This run uses the ASAP7 PDK with modified .lib files. The gates' delay, capacitance and power values were changed, so the results differ from those of the original ASAP7. The other PDK files (.lef, .gds, wire RC) are unchanged.

==> src/rtl/step_pulse_gen.sv <==
// step_pulse_gen: pushbutton / free-run conditioner for the single-step clock enable.
//   Synchronizes the raw button and run switch, debounces presses and releases,
//   and issues a registered one-cycle step_en. In run mode step_en comes from a
//   free-running period counter instead. step_cnt counts issued pulses.
// Optional feature: define STEP_PULSE_AUTOREPEAT_EN to build hold auto-repeat
//   (HELD -> REPEAT after REPEAT_DELAY, then one pulse every REPEAT_PERIOD).
//   Without it, each accepted press gives exactly one pulse.
// Ports:
//   clk      in   board clock
//   rst      in   asynchronous active-low reset
//   pb       in   raw pushbutton (async, active-high)
//   run      in   raw free-run switch (async)
//   clr_cnt  in   synchronous clear of step_cnt
//   step_en  out  registered 1-cycle step pulse
//   pb_level out  debounced button level
//   step_cnt out  16-bit count of step_en pulses (wraps)
module step_pulse_gen #(
  parameter int unsigned DB_CYCLES     = 500000,
  parameter int unsigned REPEAT_DELAY  = 50000000,
  parameter int unsigned REPEAT_PERIOD = 10000000,
  parameter int unsigned RUN_PERIOD    = 25000000,
  parameter int unsigned CNT_W         = 27
) (
  input  logic        clk,
  input  logic        rst,
  input  logic        pb,
  input  logic        run,
  input  logic        clr_cnt,
  output logic        step_en,
  output logic        pb_level,
  output logic [15:0] step_cnt
);

  localparam int unsigned STEP_CNT_W = 16;

  localparam logic [CNT_W-1:0] DB_LAST  = CNT_W'(DB_CYCLES - 1);
  localparam logic [CNT_W-1:0] RUN_LAST = CNT_W'(RUN_PERIOD - 1);
`ifdef STEP_PULSE_AUTOREPEAT_EN
  localparam logic [CNT_W-1:0] REP_DLY_LAST = CNT_W'(REPEAT_DELAY - 1);
  localparam logic [CNT_W-1:0] REP_PER_LAST = CNT_W'(REPEAT_PERIOD - 1);
`else
  // Repeat timing has no effect in this build.
  logic w_unused_cfg;
  assign w_unused_cfg = ^{REPEAT_DELAY, REPEAT_PERIOD};
`endif

`ifdef STEP_PULSE_AUTOREPEAT_EN
  typedef enum logic [2:0] {
    S_IDLE, S_PRESS_DB, S_HELD, S_REPEAT, S_RELEASE_DB
  } state_t;
`else
  typedef enum logic [2:0] {
    S_IDLE, S_PRESS_DB, S_HELD, S_RELEASE_DB
  } state_t;
`endif

  logic [1:0]            r_pb_sync;
  logic [1:0]            r_run_sync;
  logic                  w_pb_s;
  logic                  w_run_s;
  state_t                r_state;
  logic [CNT_W-1:0]      r_tc;
  logic                  r_pb_level;
  logic                  w_press;
  logic [CNT_W-1:0]      r_rc;
  logic                  r_run_pulse;
  logic                  r_step_en;
  logic [STEP_CNT_W-1:0] r_step_cnt;

  // Two-flop synchronizers for the asynchronous button and switch.
  always_ff @(posedge clk or negedge rst) begin
    if (!rst) begin
      r_pb_sync  <= '0;
      r_run_sync <= '0;
    end else begin
      r_pb_sync  <= {r_pb_sync[0], pb};
      r_run_sync <= {r_run_sync[0], run};
    end
  end

  assign w_pb_s  = r_pb_sync[1];
  assign w_run_s = r_run_sync[1];

  // Button debounce / hold FSM; tc restarts on every state change.
  always_ff @(posedge clk or negedge rst) begin
    if (!rst) begin
      r_state    <= S_IDLE;
      r_tc       <= '0;
      r_pb_level <= 1'b0;
    end else begin
      case (r_state)
        S_IDLE: begin
          if (w_pb_s) begin
            r_state <= S_PRESS_DB;
            r_tc    <= '0;
          end
        end
        S_PRESS_DB: begin
          if (!w_pb_s) begin
            r_state <= S_IDLE;
            r_tc    <= '0;
          end else if (r_tc == DB_LAST) begin
            r_state    <= S_HELD;
            r_tc       <= '0;
            r_pb_level <= 1'b1;
          end else begin
            r_tc <= r_tc + CNT_W'(1);
          end
        end
        S_HELD: begin
          if (!w_pb_s) begin
            r_state <= S_RELEASE_DB;
            r_tc    <= '0;
`ifdef STEP_PULSE_AUTOREPEAT_EN
          end else if (r_tc == REP_DLY_LAST) begin
            r_state <= S_REPEAT;
            r_tc    <= '0;
`endif
          end else begin
            r_tc <= r_tc + CNT_W'(1);
          end
        end
`ifdef STEP_PULSE_AUTOREPEAT_EN
        S_REPEAT: begin
          if (!w_pb_s) begin
            r_state <= S_RELEASE_DB;
            r_tc    <= '0;
          end else if (r_tc == REP_PER_LAST) begin
            r_tc <= '0;
          end else begin
            r_tc <= r_tc + CNT_W'(1);
          end
        end
`endif
        S_RELEASE_DB: begin
          // A bounce back high returns to HELD, which restarts the repeat delay.
          if (w_pb_s) begin
            r_state <= S_HELD;
            r_tc    <= '0;
          end else if (r_tc == DB_LAST) begin
            r_state    <= S_IDLE;
            r_tc       <= '0;
            r_pb_level <= 1'b0;
          end else begin
            r_tc <= r_tc + CNT_W'(1);
          end
        end
        default: begin
          r_state <= S_IDLE;
          r_tc    <= '0;
        end
      endcase
    end
  end

  // Press pulse is decoded from the same compares that drive the FSM, so
  // step_en lands on the edge the press is accepted.
  always_comb begin
    w_press = 1'b0;
    case (r_state)
      S_PRESS_DB: w_press = w_pb_s && (r_tc == DB_LAST);
`ifdef STEP_PULSE_AUTOREPEAT_EN
      S_HELD:     w_press = w_pb_s && (r_tc == REP_DLY_LAST);
      S_REPEAT:   w_press = w_pb_s && (r_tc == REP_PER_LAST);
`endif
      default:    w_press = 1'b0;
    endcase
  end

  // Free-run period counter; held at zero while the switch is off.
  always_ff @(posedge clk or negedge rst) begin
    if (!rst) begin
      r_rc        <= '0;
      r_run_pulse <= 1'b0;
    end else if (!w_run_s) begin
      r_rc        <= '0;
      r_run_pulse <= 1'b0;
    end else if (r_rc == RUN_LAST) begin
      r_rc        <= '0;
      r_run_pulse <= 1'b1;
    end else begin
      r_rc        <= r_rc + CNT_W'(1);
      r_run_pulse <= 1'b0;
    end
  end

  // Source select and pulse counter. Masking with the previous step_en keeps
  // pulses apart even when the run switch flips between two sources.
  always_ff @(posedge clk or negedge rst) begin
    if (!rst) begin
      r_step_en  <= 1'b0;
      r_step_cnt <= '0;
    end else begin
      r_step_en <= (w_run_s ? r_run_pulse : w_press) & ~r_step_en;
      if (clr_cnt) begin
        r_step_cnt <= '0;
      end else if (r_step_en) begin
        r_step_cnt <= r_step_cnt + STEP_CNT_W'(1);
      end
    end
  end

  assign step_en  = r_step_en;
  assign pb_level = r_pb_level;
  assign step_cnt = r_step_cnt;

endmodule

==> config.mk <==
export PLATFORM = asap7
export DESIGN_NAME = step_pulse_gen
export DESIGN_NICKNAME = d
export VERILOG_FILES = /design/src/rtl/step_pulse_gen.sv
export SDC_FILE = /design/constraint.sdc
export NUM_CORES = 1
export LEC_CHECK = 0
export BC_NLDM_LIB_FILES = /design/modified/asap7sc7p5t_AO_RVT_FF_nldm_211120.lib /design/modified/asap7sc7p5t_INVBUF_RVT_FF_nldm_220122.lib /design/modified/asap7sc7p5t_OA_RVT_FF_nldm_211120.lib /design/modified/asap7sc7p5t_SIMPLE_RVT_FF_nldm_211120.lib /design/modified/asap7sc7p5t_SEQ_RVT_FF_nldm_220123.lib
export BUFFER_PORTS_ARGS = -buffer_cell BUFx2_ASAP7_75t_R
export CAP_MARGIN = 15
export CORE_ASPECT_RATIO = 0.9
export CORE_MARGIN = 2
export CORE_UTILIZATION = 61
export CORNER = BC
export CTS_CLUSTER_SIZE = 25
export DETAILED_ROUTE_END_ITERATION = 8
export PLACE_DENSITY = 0.82
export SETUP_SLACK_MARGIN = 20.0
export SYNTH_ARGS = -nofsm -noshare
export SYNTH_HDL_FRONTEND = slang
export SYNTH_SLANG_ARGS = --single-unit
==> constraint.sdc <==
# times in ps, capacitances in fF
create_clock -name clk -period 300 [get_ports clk]
set_input_delay 60 -clock clk [delete_from_list [all_inputs] [get_ports clk]]
set_output_delay 60 -clock clk [all_outputs]
set_load 2 [all_outputs]
==> asap7_excerpts/config.mk <==
# From asap7/config.mk (excerpt)
# A value set with ?= is a default, which the design's own settings replace.
export DONT_USE_CELLS          = *x1p*_ASAP7* *xp*_ASAP7*
export DONT_USE_CELLS          += SDF* ICG*
export PLACE_DENSITY ?= 0.60
export MIN_ROUTING_LAYER       ?= M2
export MIN_CLK_ROUTING_LAYER   ?= M4
export MAX_ROUTING_LAYER       ?= M7
==> asap7_excerpts/tech.lef <==
# From asap7/lef/asap7_tech_1x_201209.lef (excerpt)
LAYER M2
  TYPE ROUTING ;
  DIRECTION HORIZONTAL ;
  WIDTH 0.018 ;
  PITCH 0.045 0.036 ;
END M2
LAYER M3
  TYPE ROUTING ;
  DIRECTION VERTICAL ;
  PITCH 0.036 ;
  WIDTH 0.018 ;
END M3
LAYER M4
  TYPE ROUTING ;
  DIRECTION HORIZONTAL ;
  PITCH 0.048 ;
  WIDTH 0.024 ;
END M4
LAYER M5
  TYPE ROUTING ;
  DIRECTION VERTICAL ;
  PITCH 0.048 ;
  WIDTH 0.024 ;
END M5
LAYER M6
  TYPE ROUTING ;
  DIRECTION HORIZONTAL ;
  PITCH 0.064 ;
  WIDTH 0.032 ;
END M6
LAYER M7
  TYPE ROUTING ;
  DIRECTION VERTICAL ;
  PITCH 0.064 ;
  WIDTH 0.032 ;
  TYPE ROUTING ;
  DIRECTION VERTICAL ;
END M7
# From asap7/lef/asap7sc7p5t_28_R_1x_220121a.lef (excerpt)
SITE asap7sc7p5t
  CLASS CORE ;
  SIZE 0.054 BY 0.270 ;
END asap7sc7p5t
==> asap7_excerpts/setRC.tcl <==
# From asap7/setRC.tcl (excerpt)
# kohm/um and fF/um, for estimates until the routed wires are extracted.
set_layer_rc -layer M2 -resistance 4.62311E-02 -capacitance 1.84542E-01
set_layer_rc -layer M3 -resistance 3.63251E-02 -capacitance 1.53955E-01
set_layer_rc -layer M4 -resistance 2.03083E-02 -capacitance 1.89434E-01
set_layer_rc -layer M5 -resistance 1.93005E-02 -capacitance 1.71593E-01
set_layer_rc -layer M6 -resistance 1.18619E-02 -capacitance 1.76146E-01
set_layer_rc -layer M7 -resistance 1.25311E-02 -capacitance 1.47030E-01
set_wire_rc -signal -resistance 3.23151E-02 -capacitance 1.73323E-01
set_wire_rc -clock -resistance 5.13971E-02 -capacitance 1.44549E-01
==> asap7_excerpts/modified/cells.lib <==
/* modified .lib (not the original values) */
/* An excerpt, not the whole library; the values are the modified ones that the flow read. Cells:
   for some kinds of gate, the type with the most instances after synthesis (run 1). Some cells of
   the worst setup path after synthesis (run 1) are included. Delay tables are given for some arcs
   of that path, cut to the rows and columns near its slews and loads. Further tables are examples,
   with their first few index points only. Units and nominal conditions, the same in each file, are
   given once. Everything else is left out. */
/* /design/modified/asap7sc7p5t_AO_RVT_FF_nldm_211120.lib (modified) */
library (asap7sc7p5t_AO_RVT_FF_nldm_211120) {
  delay_model : table_lookup;
  capacitive_load_unit (1,ff);
  leakage_power_unit : "1pW";
  time_unit : "1ps";
  voltage_unit : "1V";
  nom_voltage : 0.77;
  lu_table_template (delay_template_7x7_x1) {
    variable_1 : input_net_transition;
    variable_2 : total_output_net_capacitance;
  }
  cell (AO21x1_ASAP7_75t_R) {
    area : 0.08748;
    leakage_power () {
      value : 102.519;
    }
    pin (Y) {
      direction : output;
      function : "(A1 * A2) + (B)";
      timing () {
        related_pin : "A1";
        timing_sense : positive_unate;
        timing_type : combinational;
        cell_rise (delay_template_7x7_x1) {
          index_1 ("5, 10, 20");
          index_2 ("0.72, 1.44, 2.88");
          values ( \
            "8.61385, 10.2029, 13.0492", \
            "9.22719, 10.8188, 13.6613", \
            "10.2427, 11.8635, 14.7362" \
          );
        }
      }
    }
    pin (A1) {
      direction : input;
      capacitance : 0.613808;
    }
    pin (A2) {
      direction : input;
      capacitance : 0.627831;
    }
    pin (B) {
      direction : input;
      capacitance : 0.628118;
    }
  }
}
/* /design/modified/asap7sc7p5t_INVBUF_RVT_FF_nldm_220122.lib (modified) */
library (asap7sc7p5t_INVBUF_RVT_FF_nldm_211120) {
  lu_table_template (delay_template_7x7_x1) {
    variable_1 : input_net_transition;
    variable_2 : total_output_net_capacitance;
  }
  cell (BUFx2_ASAP7_75t_R) {
    area : 0.0729;
    leakage_power () {
      value : 100.895;
    }
    pin (Y) {
      direction : output;
      function : "A";
      timing () {
        related_pin : "A";
        timing_sense : positive_unate;
        timing_type : combinational;
        cell_rise (delay_template_7x7_x1) {
          index_1 ("5, 10");
          index_2 ("1.44, 2.88");
          values ( \
            "9.75308, 11.5108", \
            "10.925, 12.6782" \
          );
        }
      }
    }
    pin (A) {
      direction : input;
      capacitance : 0.628976;
    }
  }
  cell (INVx1_ASAP7_75t_R) {
    area : 0.04374;
    leakage_power () {
      value : 46.6412;
    }
    pin (Y) {
      direction : output;
      function : "!A";
      timing () {
        related_pin : "A";
        timing_sense : negative_unate;
        timing_type : combinational;
        cell_rise (delay_template_7x7_x1) {
          index_1 ("5, 10, 20");
          index_2 ("0.72, 1.44");
          values ( \
            "5.0451, 6.96343", \
            "6.48081, 8.59696", \
            "8.51261, 11.3235" \
          );
        }
      }
    }
    pin (A) {
      direction : input;
      capacitance : 0.779436;
    }
  }
}
/* /design/modified/asap7sc7p5t_OA_RVT_FF_nldm_211120.lib (modified) */
library (asap7sc7p5t_OA_RVT_FF_nldm_211120) {
  lu_table_template (delay_template_7x7_x1) {
    variable_1 : input_net_transition;
    variable_2 : total_output_net_capacitance;
  }
  cell (OA21x2_ASAP7_75t_R) {
    area : 0.10206;
    pin (Y) {
      direction : output;
      function : "(A1 * B) + (A2 * B)";
      timing () {
        related_pin : "A2";
        timing_sense : positive_unate;
        timing_type : combinational;
        cell_rise (delay_template_7x7_x1) {
          index_1 ("10, 20, 40");
          index_2 ("1.44, 2.88");
          values ( \
            "16.7585, 19.3229", \
            "19.512, 22.0697", \
            "23.2791, 25.9036" \
          );
        }
      }
    }
    pin (A1) {
      direction : input;
      capacitance : 0.624541;
    }
    pin (A2) {
      direction : input;
      capacitance : 0.654975;
    }
    pin (B) {
      direction : input;
      capacitance : 0.642684;
    }
  }
  cell (OAI21x1_ASAP7_75t_R) {
    area : 0.11664;
    leakage_power () {
      value : 184.065;
    }
    pin (Y) {
      direction : output;
      function : "(!A1 * !A2) + (!B)";
    }
    pin (A1) {
      direction : input;
      capacitance : 1.2516;
    }
    pin (A2) {
      direction : input;
      capacitance : 1.08971;
    }
    pin (B) {
      direction : input;
      capacitance : 1.39268;
    }
  }
}
/* /design/modified/asap7sc7p5t_SIMPLE_RVT_FF_nldm_211120.lib (modified) */
library (asap7sc7p5t_SIMPLE_RVT_FF_nldm_250407) {
  lu_table_template (delay_template_7x7) {
    variable_1 : input_net_transition;
    variable_2 : total_output_net_capacitance;
  }
  power_lut_template (power_template_7x7) {
    variable_1 : input_transition_time;
    variable_2 : total_output_net_capacitance;
  }
  cell (AND3x1_ASAP7_75t_R) {
    area : 0.08748;
    cell_leakage_power : 132.834;
    leakage_power () {
      value : 132.834;
    }
    pin (Y) {
      direction : output;
      function : "(A * B * C)";
      internal_power () {
        related_pin : "C";
        rise_power (power_template_7x7) {
          index_1 ("5, 10");
          index_2 ("0.72, 1.44, 2.88");
          values ( \
            "0.257109, 0.264091, 0.272516", \
            "0.249527, 0.256434, 0.264886" \
          );
        }
      }
    }
    pin (A) {
      direction : input;
      capacitance : 0.699055;
    }
    pin (B) {
      direction : input;
      capacitance : 0.655318;
    }
    pin (C) {
      direction : input;
      capacitance : 0.690596;
    }
  }
  cell (AND4x1_ASAP7_75t_R) {
    area : 0.10206;
    pin (Y) {
      direction : output;
      function : "(A * B * C * D)";
      timing () {
        related_pin : "B";
        timing_sense : positive_unate;
        timing_type : combinational;
        cell_rise (delay_template_7x7) {
          index_1 ("20, 40");
          index_2 ("0.72, 1.44");
          values ( \
            "29.9497, 33.6645", \
            "33.9516, 37.7734" \
          );
        }
      }
      timing () {
        related_pin : "D";
        timing_sense : positive_unate;
        timing_type : combinational;
        cell_rise (delay_template_7x7) {
          index_1 ("10, 20");
          index_2 ("0.72, 1.44, 2.88");
          values ( \
            "28.5575, 32.2784, 38.5168", \
            "29.8992, 33.6196, 39.8533" \
          );
        }
      }
    }
    pin (A) {
      direction : input;
      capacitance : 0.703621;
    }
    pin (B) {
      direction : input;
      capacitance : 0.656829;
    }
    pin (C) {
      direction : input;
      capacitance : 0.654959;
    }
    pin (D) {
      direction : input;
      capacitance : 0.67416;
    }
  }
  cell (AND4x2_ASAP7_75t_R) {
    area : 0.11664;
    pin (Y) {
      direction : output;
      function : "(A * B * C * D)";
      timing () {
        related_pin : "B";
        timing_sense : positive_unate;
        timing_type : combinational;
        cell_rise (delay_template_7x7) {
          index_1 ("5, 10, 20");
          index_2 ("1.44, 2.88");
          values ( \
            "32.3621, 36.5758", \
            "33.5766, 37.7978", \
            "36.1722, 40.3855" \
          );
        }
      }
    }
    pin (A) {
      direction : input;
      capacitance : 0.702827;
    }
    pin (B) {
      direction : input;
      capacitance : 0.656597;
    }
    pin (C) {
      direction : input;
      capacitance : 0.654163;
    }
    pin (D) {
      direction : input;
      capacitance : 0.673135;
    }
  }
  cell (AND5x1_ASAP7_75t_R) {
    area : 0.11664;
    pin (Y) {
      direction : output;
      function : "(A * B * C * D * E)";
      timing () {
        related_pin : "E";
        timing_sense : positive_unate;
        timing_type : combinational;
        cell_rise (delay_template_7x7) {
          index_1 ("10, 20, 40");
          index_2 ("5.76, 11.52");
          values ( \
            "56.6274, 77.1534", \
            "57.933, 78.4579", \
            "59.8676, 80.4626" \
          );
        }
      }
    }
    pin (A) {
      direction : input;
      capacitance : 0.605386;
    }
    pin (B) {
      direction : input;
      capacitance : 0.557512;
    }
    pin (C) {
      direction : input;
      capacitance : 0.556;
    }
    pin (D) {
      direction : input;
      capacitance : 0.555655;
    }
    pin (E) {
      direction : input;
      capacitance : 0.599633;
    }
  }
  cell (NAND2x1_ASAP7_75t_R) {
    area : 0.08748;
    cell_leakage_power : 167.222;
    leakage_power () {
      value : 167.222;
    }
    pin (Y) {
      direction : output;
      function : "(!A) + (!B)";
      timing () {
        related_pin : "A";
        timing_sense : negative_unate;
        timing_type : combinational;
        cell_rise (delay_template_7x7) {
          index_1 ("5, 10");
          index_2 ("0.72, 1.44");
          values ( \
            "6.97945, 8.78148", \
            "8.45458, 10.2674" \
          );
        }
      }
      internal_power () {
        related_pin : "B";
        rise_power (power_template_7x7) {
          index_1 ("5, 10, 20");
          index_2 ("0.72, 1.44, 2.88");
          values ( \
            "0.297841, 0.325636, 0.351069", \
            "0.271648, 0.295764, 0.323814", \
            "0.262389, 0.276815, 0.29617" \
          );
        }
      }
    }
    pin (A) {
      direction : input;
      capacitance : 0.884764;
    }
    pin (B) {
      direction : input;
      capacitance : 0.886051;
    }
  }
  cell (NOR2x1_ASAP7_75t_R) {
    area : 0.08748;
    cell_leakage_power : 84.4061;
    leakage_power () {
      value : 84.4061;
    }
    pin (Y) {
      direction : output;
      function : "(!A * !B)";
      timing () {
        related_pin : "A";
        timing_sense : negative_unate;
        timing_type : combinational;
        cell_rise (delay_template_7x7) {
          index_1 ("5, 10, 20");
          index_2 ("0.72, 1.44");
          values ( \
            "8.23732, 10.5307", \
            "9.71692, 12.0835", \
            "11.6231, 14.4448" \
          );
        }
      }
    }
    pin (A) {
      direction : input;
      capacitance : 1.02407;
    }
    pin (B) {
      direction : input;
      capacitance : 1.03794;
    }
  }
  cell (OR3x1_ASAP7_75t_R) {
    area : 0.08748;
    cell_leakage_power : 88.8242;
    leakage_power () {
      value : 88.8242;
    }
    pin (Y) {
      direction : output;
      function : "(A) + (B) + (C)";
      timing () {
        related_pin : "A";
        timing_sense : positive_unate;
        timing_type : combinational;
        cell_rise (delay_template_7x7) {
          index_1 ("5, 10");
          index_2 ("0.72, 1.44, 2.88");
          values ( \
            "7.28944, 8.80825, 11.655", \
            "8.31631, 9.83704, 12.6893" \
          );
        }
      }
    }
    pin (A) {
      direction : input;
      capacitance : 0.496808;
    }
    pin (B) {
      direction : input;
      capacitance : 0.466022;
    }
    pin (C) {
      direction : input;
      capacitance : 0.491164;
    }
  }
  cell (TIEHIx1_ASAP7_75t_R) {
    area : 0.04374;
    cell_leakage_power : 1.51348;
    leakage_power () {
      value : 1.51348;
    }
    pin (H) {
      direction : output;
      function : "1";
    }
  }
  cell (XOR2x2_ASAP7_75t_R) {
    area : 0.16038;
    cell_leakage_power : 212.922;
    leakage_power () {
      value : 212.922;
    }
    pin (Y) {
      direction : output;
      function : "(A * !B) + (!A * B)";
      timing () {
        related_pin : "A";
        timing_sense : non_unate;
        timing_type : combinational;
        cell_rise (delay_template_7x7) {
          index_1 ("5, 10, 20");
          index_2 ("1.44, 2.88");
          values ( \
            "23.2362, 25.8367", \
            "24.7122, 27.3169", \
            "27.2792, 29.886" \
          );
        }
      }
    }
    pin (A) {
      direction : input;
      capacitance : 0.766786;
    }
    pin (B) {
      direction : input;
      capacitance : 0.83294;
    }
  }
}
/* /design/modified/asap7sc7p5t_SEQ_RVT_FF_nldm_220123.lib (modified) */
library (asap7sc7p5t_SEQ_RVT_FF_nldm_220123) {
  lu_table_template (delay_template_7x7) {
    variable_1 : input_net_transition;
    variable_2 : total_output_net_capacitance;
  }
  power_lut_template (passive_power_template_7x1) {
    variable_1 : input_transition_time;
  }
  cell (DFFASRHQNx1_ASAP7_75t_R) {
    area : 0.37908;
    leakage_power () {
      value : 381.342;
    }
    pin (QN) {
      direction : output;
      function : "IQN";
      timing () {
        related_pin : "CLK";
        timing_sense : non_unate;
        timing_type : rising_edge;
        cell_rise (delay_template_7x7) {
          index_1 ("5, 10, 20");
          index_2 ("2.88, 5.76, 11.52");
          values ( \
            "48.1576, 58.2227, 75.3443", \
            "49.7467, 59.8098, 76.9698", \
            "52.5627, 62.6289, 79.7825" \
          );
        }
      }
    }
    pin (CLK) {
      direction : input;
      capacitance : 0.402522;
      internal_power () {
        when : "(!D * !RESETN * !SETN * !QN)";
        rise_power (passive_power_template_7x1) {
          index_1 ("5, 10, 20");
          values ( \
            "0.22077, 0.217576, 0.214482" \
          );
        }
      }
    }
    pin (D) {
      direction : input;
      capacitance : 0.498743;
    }
    pin (RESETN) {
      direction : input;
      capacitance : 0.642327;
    }
    pin (SETN) {
      direction : input;
      capacitance : 0.931568;
    }
    ff (IQN,IQNN) {
      clear : "!SETN";
      clocked_on : "CLK";
      next_state : "!D";
      preset : "!RESETN";
    }
  }
}
The following results are with the modified .lib, not the original.
# Cells and area after synthesis (run 1), for the excerpt's cell types
[synth_cell_usage] lib_cell="DFFASRHQNx1" count=79 area_um2=29.947
[synth_cell_usage] lib_cell="AND3x1" count=49 area_um2=4.287
[synth_cell_usage] lib_cell="NAND2x1" count=39 area_um2=3.412
[synth_cell_usage] lib_cell="OR3x1" count=36 area_um2=3.149
[synth_cell_usage] lib_cell="INVx1" count=31 area_um2=1.356
[synth_cell_usage] lib_cell="OAI21x1" count=17 area_um2=1.983
[synth_cell_usage] lib_cell="XOR2x2" count=15 area_um2=2.406
[synth_cell_usage] lib_cell="BUFx2" count=6 area_um2=0.437
[synth_cell_usage] lib_cell="AND4x1" count=5 area_um2=0.510
[synth_cell_usage] lib_cell="OA21x2" count=4 area_um2=0.408
[synth_cell_usage] lib_cell="AND5x1" count=3 area_um2=0.350
[synth_cell_usage] lib_cell="AO21x1" count=3 area_um2=0.262
[synth_cell_usage] lib_cell="NOR2x1" count=2 area_um2=0.175
[synth_cell_usage] lib_cell="AND4x2" count=1 area_um2=0.117
[synth_cell_usage] lib_cell="TIEHIx1" count=1 area_um2=0.044
[synth_cell_usage] lib_cell="types not in the excerpt (12)" count=72 area_um2=7.611
[synth_cell_usage] lib_cell="all cells" count=363 area_um2=56.454

# Worst setup path after synthesis (run 1), arc by arc
# Ideal clock, no wire load.
[synth_path_start] kind="flip-flop to flip-flop" launch_clk_at_ps=0.0
[synth_arcs] lib_cell="DFFASRHQNx1" pins="CLK to QN" edges="rise to rise" in_slew_ps=0.0 load_cap_fF=4.54 cell_delay_ps=52.4
[synth_arcs] lib_cell="AND4x1" pins="B to Y" edges="rise to rise" in_slew_ps=38.4 load_cap_fF=0.60 cell_delay_ps=33.0
[synth_arcs] lib_cell="AND5x1" pins="E to Y" edges="rise to rise" in_slew_ps=13.2 load_cap_fF=1.21 cell_delay_ps=40.8
[synth_arcs] lib_cell="AND4x2" pins="B to Y" edges="rise to rise" in_slew_ps=19.8 load_cap_fF=2.09 cell_delay_ps=38.0
[synth_arcs] lib_cell="AND2x4" pins="B to Y" edges="rise to rise" in_slew_ps=18.1 load_cap_fF=4.72 cell_delay_ps=24.8
[synth_arcs] lib_cell="AND4x1" pins="D to Y" edges="rise to rise" in_slew_ps=14.5 load_cap_fF=0.65 cell_delay_ps=28.8
[synth_arcs] lib_cell="OA21x2" pins="A2 to Y" edges="rise to rise" in_slew_ps=13.3 load_cap_fF=0.50 cell_delay_ps=16.0
[synth_capture] arrival_time_ps=233.8 required_time_ps=284.8 setup_slack_ps=51.0

The following results are with the modified .lib, not the original.
==> flow_metrics.env, run 1 <==
export IMPL_synth_comb_area_leader="simple AND/OR/NAND/NOR gates"
export IMPL_ios=23
export IMPL_slew_viol_final=0
export IMPL_dp_cells=523
export IMPL_wire_per_inst_um=1.653
export IMPL_crit_path_end_kind="register"
export IMPL_ant_nets=0
export IMPL_place_hpwl_um=647.7
export IMPL_synth_cells=363
export IMPL_routed_wl_um=891
export IMPL_overflow=0
export IMPL_dp_slack_ps=44.25
export IMPL_crit_type="register to register"
export IMPL_stdcell_count=539
export IMPL_tns_ps=0
export IMPL_outcome="finished, final reports clean"
export IMPL_routed_wl_m4_um=88
export IMPL_start_util=0.6308
export IMPL_cts_setup_buffers=0
export IMPL_synth_async_sr_flop_share=1.000
export IMPL_setup_slack_ps=36.85
export IMPL_synthXorXnorAreaFrac=0.06250
export IMPL_viasPerCell=6.722
export IMPL_drive_gt1_frac=0.2199
export IMPL_maxCapViolCount=0
export IMPL_gp_congestion=0.5411
export IMPL_ys_flop_type="DFFASRHQNx1"
export IMPL_clkLatencyLatePin_ps=35
export IMPL_synth_compound_area_frac=0.05579
export IMPL_period_needed_ps=263.1
export IMPL_final_nets=473
export IMPL_startpoint_type="register"
export IMPL_drt_first_pass_iters=3
export IMPL_die_area_um2=185.6
export IMPL_grt_max_degree=80
export IMPL_cts_tree="built"
export IMPL_period_share=0.8772
export IMPL_synthAdderAreaFrac=0
export IMPL_skew_ps=3.577
export IMPL_cts_buffers=9
export IMPL_synth_warnings=1
export IMPL_grt_pass1_vias=3325
export IMPL_cts_root_buf="BUFx2"
export IMPL_core_area_um2=89.49
export IMPL_avgSynthCellArea_um2=0.1555
export IMPL_syn_area_um2=56.45
export IMPL_tightest_slew_ps=181.9
export IMPL_ys_seq_elements=79
export IMPL_fill_cells=464
export IMPL_placement_rows=33
export IMPL_dr_total_vias=3623
export IMPL_synth_seq_area_share=0.5305
export IMPL_whs_ps=18.00
export IMPL_port_buffers=22
export IMPL_required_ps=320
export IMPL_synth_simple_area_share=0.3156
export IMPL_cts_path_max_buffers=2
export IMPL_clkTransAtPathRegs_ps=19
export IMPL_synthDistinctLibCells=27
export IMPL_layout_area_overhead_vs_synth_pct=13.58
export IMPL_fmax_mhz=3800
export IMPL_die_h_um=13.13
export IMPL_ctsHoldBuffers=0
export IMPL_ctsResizeCount=0
export IMPL_hold_path_class="primary input to register"
export IMPL_hold_violations=0
export IMPL_power_leakage_nw=48.58
export IMPL_power_density_nw_per_um2=5471
export IMPL_cts_sinks=79
export IMPL_rsz0062_at_grt="false"
export IMPL_m2_length_um=349
export IMPL_route_m3_wl_um=438
export IMPL_crit_fanout=7
export IMPL_grtUsageTotal=0.05992
export IMPL_cts_max_level=3
export IMPL_power_mw=0.3508
export IMPL_die_w_um=14.14
export IMPL_slew_headroom=0.4316
export IMPL_cp_data_arrival_time_ps=283
export IMPL_setup_viol=0
export IMPL_drtIter0Drc=110
export IMPL_grt_pass1_wl_um=1518
export IMPL_n_antenna_cell=0
export IMPL_seq_area_um2=29.95
export IMPL_ir_worst_vdd_uv=2731
export IMPL_multi_input_area_um2=24.49
export IMPL_drc=0
## power by group
group	total (mW)	switching, mW	internal, mW
logic	0.0333	0.0252	0.00805
clock network	0.163	0.123	0.0405
registers	0.154	0.00467	0.150
total	0.351	0.153	0.198
## cells in the mapped netlist, types with 2 or more instances
library cell,count,share of area
OR2x2,15,0.023
OR4x1,16,0.029
AO21x1,3,0.0046
OAI21x1,17,0.035
DFFASRHQNx1,79,0.53
BUFx2,6,0.0077
AND3x1,49,0.076
INVx1,31,0.024
AND5x1,3,0.0062
BUFx3,2,0.0031
NOR2x1,2,0.0031
OR5x1,6,0.012
XOR2x2,15,0.043
OA21x2,4,0.0072
OR3x1,36,0.056
NAND2x1,39,0.060
AND2x2,20,0.031
AND4x1,5,0.0090
XNOR2x2,7,0.020
## critical path, cell delays in order, from the launching register on
cell         delay [ps]
DFFASRHQNx1          60
AND4x1               34
AND5x1               42
AND4x2               39
AND2x4               26
AND4x1               30
OA21x2               16
## metrics by stage
stage | utilization | area [µm²]
finish | 0.7165 | 64.12
global route | 0.7165 | 64.12
detailed placement | 0.7035 | 62.96
CTS | 0.7165 | 64.12
floorplan | - | 59.87
global placement | 0.7035 | 62.96
## cell type report
cell class                 instances  share of cell area
clock inverter                     5            0.005002
timing repair buffer              24             0.02774
clock buffer                      11             0.01319
sequential                        79              0.4670
tie                               79             0.05389
inverter                          31             0.02115
multi-input combinational        244              0.3820
tap                               66             0.03001
## cell families after synthesis
| logic type | count (synthesis) |
|---|---|
| xor gates and xnor gates | 22 |
| and+or+nand+nor | 195 |
| buffers and inverters | 39 |
| other | 1 |
| DFF | 79 |
| AOI/OAI and AO/OA | 27 |
## cells in the final DEF (no fill, tap or decap), drive strengths merged
cell / Yosys / routed
AND4: 6 / 6
AND2: 21 / 21
OR2: 15 / 15
TIEHI: 1 / 79
XOR2: 15 / 15
AND5: 3 / 3
AO211: 1 / 1
AOI21: 1 / 1
BUF: 8 / 35
OR5: 6 / 6
NOR3: 1 / 1
INV: 31 / 36
AOI22: 1 / 1
OAI21: 17 / 17
OR3: 36 / 36
OR4: 17 / 17
AO21: 3 / 3
AND3: 49 / 49
XNOR2: 7 / 7
NOR2: 2 / 2
OA21: 4 / 4
DFFASRHQN: 79 / 79
NAND2: 39 / 39
## state kept, by name, summed over array words and instances (netlist names)
| register | cells |
|---|---|
| pb_level | 1 |
| r_pb_sync | 2 |
| r_rc | 27 |
| r_run_pulse | 1 |
| r_run_sync | 2 |
| r_state | 2 |
| r_tc | 27 |
| step_cnt | 16 |
| step_en | 1 |
## worst paths after layout
check / start / endpoint / slack, ps / cells after the start
min reg2reg: r_run_sync[0] / r_run_sync[1] / 33 / 1
min in group asynchronous: rst / step_cnt[9] / 41 / 1
max reg2reg: r_tc[6] / step_en / 37 / 6
max in group asynchronous: rst / r_tc[6] / 208 / 1
max: r_tc[6] / step_en / 37 / 6
min: pb / r_pb_sync[0] / 18 / 1
## routing by layer
metal | track usage | vias up | part of all wire
M1 | - | 1371 | -
M2 | 0.1412 | 2025 | 0.39
M3 | 0.1184 | 207 | 0.49
M4 | 0.02108 | 20 | 0.099
M5 | 0.01257 | 0 | 0.015
M6 | 0 | 0 | 0
M7 | 0 | - | 0
Power figures use the tool's default switching activity.
==> run 2: changes to the inputs <==
--- a/config.mk
+++ b/config.mk
@@ -10,11 +10,10 @@
 export CAP_MARGIN = 15
 export CORE_ASPECT_RATIO = 0.9
 export CORE_MARGIN = 2
-export CORE_UTILIZATION = 61
+export CORE_UTILIZATION = 25
 export CORNER = BC
 export CTS_CLUSTER_SIZE = 25
 export DETAILED_ROUTE_END_ITERATION = 8
-export PLACE_DENSITY = 0.82
 export SETUP_SLACK_MARGIN = 20.0
 export SYNTH_ARGS = -nofsm -noshare
 export SYNTH_HDL_FRONTEND = slang
The following results are with the modified .lib, not the original.
==> run 2 against run 1 <==
Net effect: critical path depth is the same; sequential share of layout area is 1.1 points lower; global-route usage decreased by 2.7 points.
==> flow_metrics.env, run 2 (synthesis results as in run 1) <==
export IMPL_outcome="finished, final reports clean"
export IMPL_grt_max_degree=80
export IMPL_maxCapViolCount=0
export IMPL_final_cell_mix="DFFASRHQNx1 (79), TIEHIx1 (79), AND3x1 (49)"
export IMPL_skew_ps=2.951
export IMPL_rsz0062_at_grt="false"
export IMPL_drtIter0Drc=59
export IMPL_grtUsageTotal=0.03306
export IMPL_period_share=0.8405
export IMPL_fmax_mhz=3966
export IMPL_startpoint_type="register"
export IMPL_ir_worst_vdd_uv=1641
export IMPL_seqPwrFrac=0.410
export IMPL_slew_headroom=0.4108
export IMPL_cts_buffers=9
export IMPL_gp_congestion=0.5193
export IMPL_drt_first_pass_iters=4
export IMPL_grt_pass1_wl_um=1601
export IMPL_routed_wl_um=963
export IMPL_cp_data_arrival_time_ps=274
export IMPL_crit_fanout=6
export IMPL_slew_viol_final=0
export IMPL_viasPerCell=6.213
export IMPL_hold_violations=0
export IMPL_n_antenna_cell=0
export IMPL_final_nets=474
export IMPL_period_needed_ps=252.2
export IMPL_cts_path_max_buffers=2
export IMPL_cts_sinks=79
export IMPL_p_clk_frac=0.500
export IMPL_crit_path_end_kind="register"
export IMPL_ios=23
export IMPL_cts_max_level=3
export IMPL_power_density_nw_per_um2=5760
export IMPL_whs_ps=18.95
export IMPL_p_sw_mw=0.1590
export IMPL_layout_area_overhead_vs_synth_pct=16.30
export IMPL_hold_path_class="primary input to register"
export IMPL_tns_ps=0
export IMPL_dr_total_vias=3591
export IMPL_ctsResizeCount=0
export IMPL_p_comb_frac=0.090
export IMPL_setup_viol=0
export IMPL_die_area_um2=362.2
export IMPL_power_leakage_nw=49.22
export IMPL_ant_nets=0
export IMPL_drive_gt1_frac=0.2236
export IMPL_die_h_um=18.26
export IMPL_port_buffers=22
export IMPL_crit_type="register to register"
export IMPL_cts_root_buf="BUFx4"
export IMPL_ctsHoldBuffers=0
export IMPL_clkLatencyLatePin_ps=37
export IMPL_drc=0
export IMPL_wire_per_inst_um=1.666
export IMPL_placement_rows=52
export IMPL_p_int_mw=0.2191
export IMPL_overflow=0
export IMPL_start_util=0.2550
export IMPL_place_hpwl_um=668.2
export IMPL_grt_pass1_vias=3383
export IMPL_core_area_um2=221.4
export IMPL_required_ps=322
export IMPL_cts_tree="built"
export IMPL_tightest_slew_ps=188.6
export IMPL_clkTransAtPathRegs_ps=12
export IMPL_p_sw_frac=0.4206
export IMPL_cts_setup_buffers=0
export IMPL_die_w_um=19.84
-- run 2: cell count changes in the layout (fill, tap and decap cells not counted) --
cell    delta
BUFx6f     +1
INVx3      +1
BUFx4      +9
INVx2      +1
INVx1      -1
BUFx2     -10
-- run 2: through the flow --
step	util	total power, mW	setup WS (ps)	std cells	instance area [µm²]
6_report	0.2966	0.3782	47.84	578	65.65
5_1_grt	0.2966	0.4007	41.72	578	65.65
4_1_cts	0.2966	0.3870	48.79	578	65.65
3_5_place_dp	0.2900	0.1926	51.02	562	64.21
3_3_place_gp	0.2900	0.1923	51.55	562	64.21
2_1_floorplan	-	0.1828	50.99	441	59.87
-- run 2: layout make-up --
type | count | area, µm²
fillers | 994 | 155.7
flip-flops and latches | 79 | 29.95
multi-input cells | 244 | 24.49
tie cells | 79 | 3.455
well taps | 104 | 3.033
repair buffers | 25 | 1.925
inverters | 31 | 1.356
clock buffers | 10 | 1.035
clock inverters | 6 | 0.4082
-- run 2: worst paths after layout --
path / slack, ps / startpoint / depth (start not counted) / endpoint
worst min-delay path: 19 / run / 1 / r_run_sync[0]
worst min register to register: 33 / r_pb_sync[0] / 1 / r_pb_sync[1]
worst max-delay path: 48 / r_tc[22] / 6 / step_en
max in group asynchronous: 214 / rst / 1 / r_rc[21]
worst max register to register: 48 / r_tc[22] / 6 / step_en
min in group asynchronous: 48 / rst / 1 / step_cnt[5]
-- run 2: power groups by stage --
stage	combinational (mW)	clock, mW	sequential, mW
global placement	0.0337	0	0.159
detailed placement	0.0338	0	0.159
global route	0.0367	0.209	0.155
floorplan	0.0247	0	0.158
finish	0.0339	0.189	0.155
CTS	0.0339	0.198	0.155
-- run 2: worst max-delay path, stage by stage, from the launching register on --
cell	delay, ps
DFFASRHQNx1	52
AND4x1	32
AND5x1	42
AND4x2	39
AND2x4	26
AND4x1	29
OA21x2	16
-- run 2: per-layer routing --
metal  vias up  wire length (µm)  global-route usage
M2        2086               424             0.07687
M7           -                 0                   0
M4          13                67             0.01696
M3         119               460             0.06136
M1        1373                 -                   -
M6           0                 0                   0
M5           0                11            0.007179
==> run 3: changes to the inputs <==
==> constraint.sdc (replaced) <==
# times in ps, capacitances in fF
create_clock -name clk -period 230 [get_ports clk]
set_input_delay 46 -clock clk [delete_from_list [all_inputs] [get_ports clk]]
set_output_delay 46 -clock clk [all_outputs]
set_load 2 [all_outputs]
The following results are with the modified .lib, not the original.
==> run 3 against run 2 <==
Net effect: the flow now finishes with violations (setup timing); clock skew is 0.72 ps lower; sequential share of layout area down 2.5 points; register-to-register slack worse by 50 ps; core utilization up 1.7 points; critical endpoint unchanged; sequential power increased by 29%; non-clock buffer count rose by 38; sequential cell count did not move; global-route usage grew 0.22 points; critical path type unchanged; worst hold slack got worse by 13 ps.
==> flow_metrics.env, run 3 (synthesis results as in run 1) <==
export IMPL_core_area_um2=221.4
export IMPL_fmax_mhz=4306
export IMPL_die_h_um=18.26
export IMPL_seqPwrFrac=0.415
export IMPL_dr_total_vias=3724
export IMPL_cts_tree="built"
export IMPL_slew_viol_final=0
export IMPL_overflow=0
export IMPL_p_sw_frac=0.4041
export IMPL_grt_pass1_vias=3574
export IMPL_violations="setup timing"
export IMPL_placement_rows=52
export IMPL_cts_max_level=3
export IMPL_startpoint_type="register"
export IMPL_cts_sinks=79
export IMPL_final_cell_mix="DFFASRHQNx1 (79), TIEHIx1 (79), AND3x1 (48)"
export IMPL_start_util=0.2550
export IMPL_hold_violations=0
export IMPL_die_w_um=19.84
export IMPL_place_area_um2=66.82
export IMPL_rsz0062_at_grt="true"
export IMPL_cts_buffers=9
export IMPL_setup_viol=1
export IMPL_drt_first_pass_iters=2
export IMPL_crit_fanout=3
export IMPL_p_clk_frac=0.468
export IMPL_hold_path_class="primary input to register"
export IMPL_tightest_slew_ps=120.6
export IMPL_required_ps=251
export IMPL_wire_per_inst_um=1.645
export IMPL_setup_slack_ps=-2.230
export IMPL_fin_util=0.3134
export IMPL_stdcell_count=617
export IMPL_power_leakage_nw=55.82
export IMPL_outcome="complete, but fails checks"
export IMPL_crit_type="register to register"
export IMPL_layout_area_overhead_vs_synth_pct=22.91
export IMPL_place_hpwl_um=732.5
export IMPL_postLayoutCellArea_um2=69.39
export IMPL_cp_data_arrival_time_ps=253
export IMPL_dp_cells=591
export IMPL_drive_gt1_frac=0.2807
export IMPL_final_nets=513
export IMPL_drc=0
export IMPL_p_int_mw=0.2878
export IMPL_grt_pass1_wl_um=1709
export IMPL_cts_path_max_buffers=2
export IMPL_n_antenna_cell=0
export IMPL_maxCapViolCount=0
export IMPL_viasPerCell=6.036
export IMPL_drtIter0Drc=112
export IMPL_crit_path_end_kind="register"
export IMPL_period_share=1.010
export IMPL_power_mw=0.4830
export IMPL_power_density_nw_per_um2=6961
export IMPL_die_area_um2=362.2
export IMPL_p_comb_frac=0.117
export IMPL_clkLatencyLatePin_ps=36
export IMPL_ios=23
export IMPL_port_buffers=22
export IMPL_routed_wl_um=1015
export IMPL_skew_ps=2.228
export IMPL_grtUsageTotal=0.03526
export IMPL_cts_root_buf="BUFx4"
export IMPL_ir_worst_vdd_uv=2153
export IMPL_slew_headroom=0.6232
export IMPL_gp_congestion=0.5279
export IMPL_grt_max_degree=52
export IMPL_fill_cells=1020
export IMPL_p_sw_mw=0.1952
export IMPL_ant_nets=0
export IMPL_period_needed_ps=232.2
export IMPL_clkTransAtPathRegs_ps=12
-- run 3: changes by cell type in the layout (fill, tap and decap cells not counted), moves of 2 or more --
cell | before | now
INVx1 | 31 | 34
BUFx2 | 22 | 24
INVx3 | 4 | 1
BUFx6f | 1 | 3
AND2x4 | 1 | 5
AND2x2 | 20 | 16
BUFx3 | 2 | 38
-- run 3: power by group through the flow --
stage	logic (mW)	registers, mW	clock network [mW]
finish	0.0566	0.200	0.226
global route	0.0612	0.200	0.249
CTS	0.0560	0.200	0.234
detailed placement	0.0518	0.205	0
global placement	0.0509	0.205	0
floorplan	0.0337	0.206	0
-- run 3: worst max-delay path: stages (launching register included) --
cell         delay [ps]
DFFASRHQNx1          45
AND4x1               30
AND5x1               38
AND4x2               40
AND2x4               20
AND4x1               28
OA21x2               16
-- run 3: final cells by class --
class	instances	area (µm²)	share of cell area
Sequential cell	79	29.95	0.4316
Multi-Input combinational cell	245	24.90	0.3589
Timing Repair Buffer	63	5.365	0.07733
Tie cell	79	3.455	0.04980
Tap cell	104	3.033	0.04371
Inverter	31	1.356	0.01954
Clock buffer	11	1.064	0.01534
Clock inverter	5	0.2624	0.003782
-- run 3: final timing paths --
check,from,endpoint,slack [ps],cells after the start
worst min-delay path,pb,r_pb_sync[0],6,1
max in group asynchronous,rst,r_rc[8],143,2
min in group asynchronous,rst,step_cnt[11],21,1
worst max-delay path,r_tc[6],step_en,-2,6
worst min register to register,r_run_sync[0],r_run_sync[1],32,1
worst max register to register,r_tc[6],step_en,-2,6
-- run 3: timing repair --
item                                   4_1_cts  5_1_grt
pin swaps                                    7        4
hold buffers                                 0        0
setup buffers                                5        4
gates resized for setup                      5        0
setup endpoints to repair                   35       33
cloned                                       0        1
endpoints found under the hold margin        0        0
-- run 3: per-layer routing --
layer	track usage	share of wire	routed length [µm]
M3	0.06780	0.49	500
M7	0	0	0
M4	0.01609	0.065	66
M2	0.08222	0.43	438
M6	0	0	0
M5	0.006308	0.0099	10
-- run 3: stage by stage --
| stage | setup TNS, ps | hold WS (ps) | worst slack, ps |
|---|---|---|---|
| final | -2.230 | 6.061 | -2.230 |
| after global routing | -8.079 | 2.884 | -8.079 |
| after CTS | -2.722 | 4.235 | -2.722 |
| after detailed placement | -4.455 | 32.12 | -4.455 |
| after global placement | -3.396 | 32.07 | -3.396 |
| after floorplan | -11.40 | 28.42 | -11.40 |
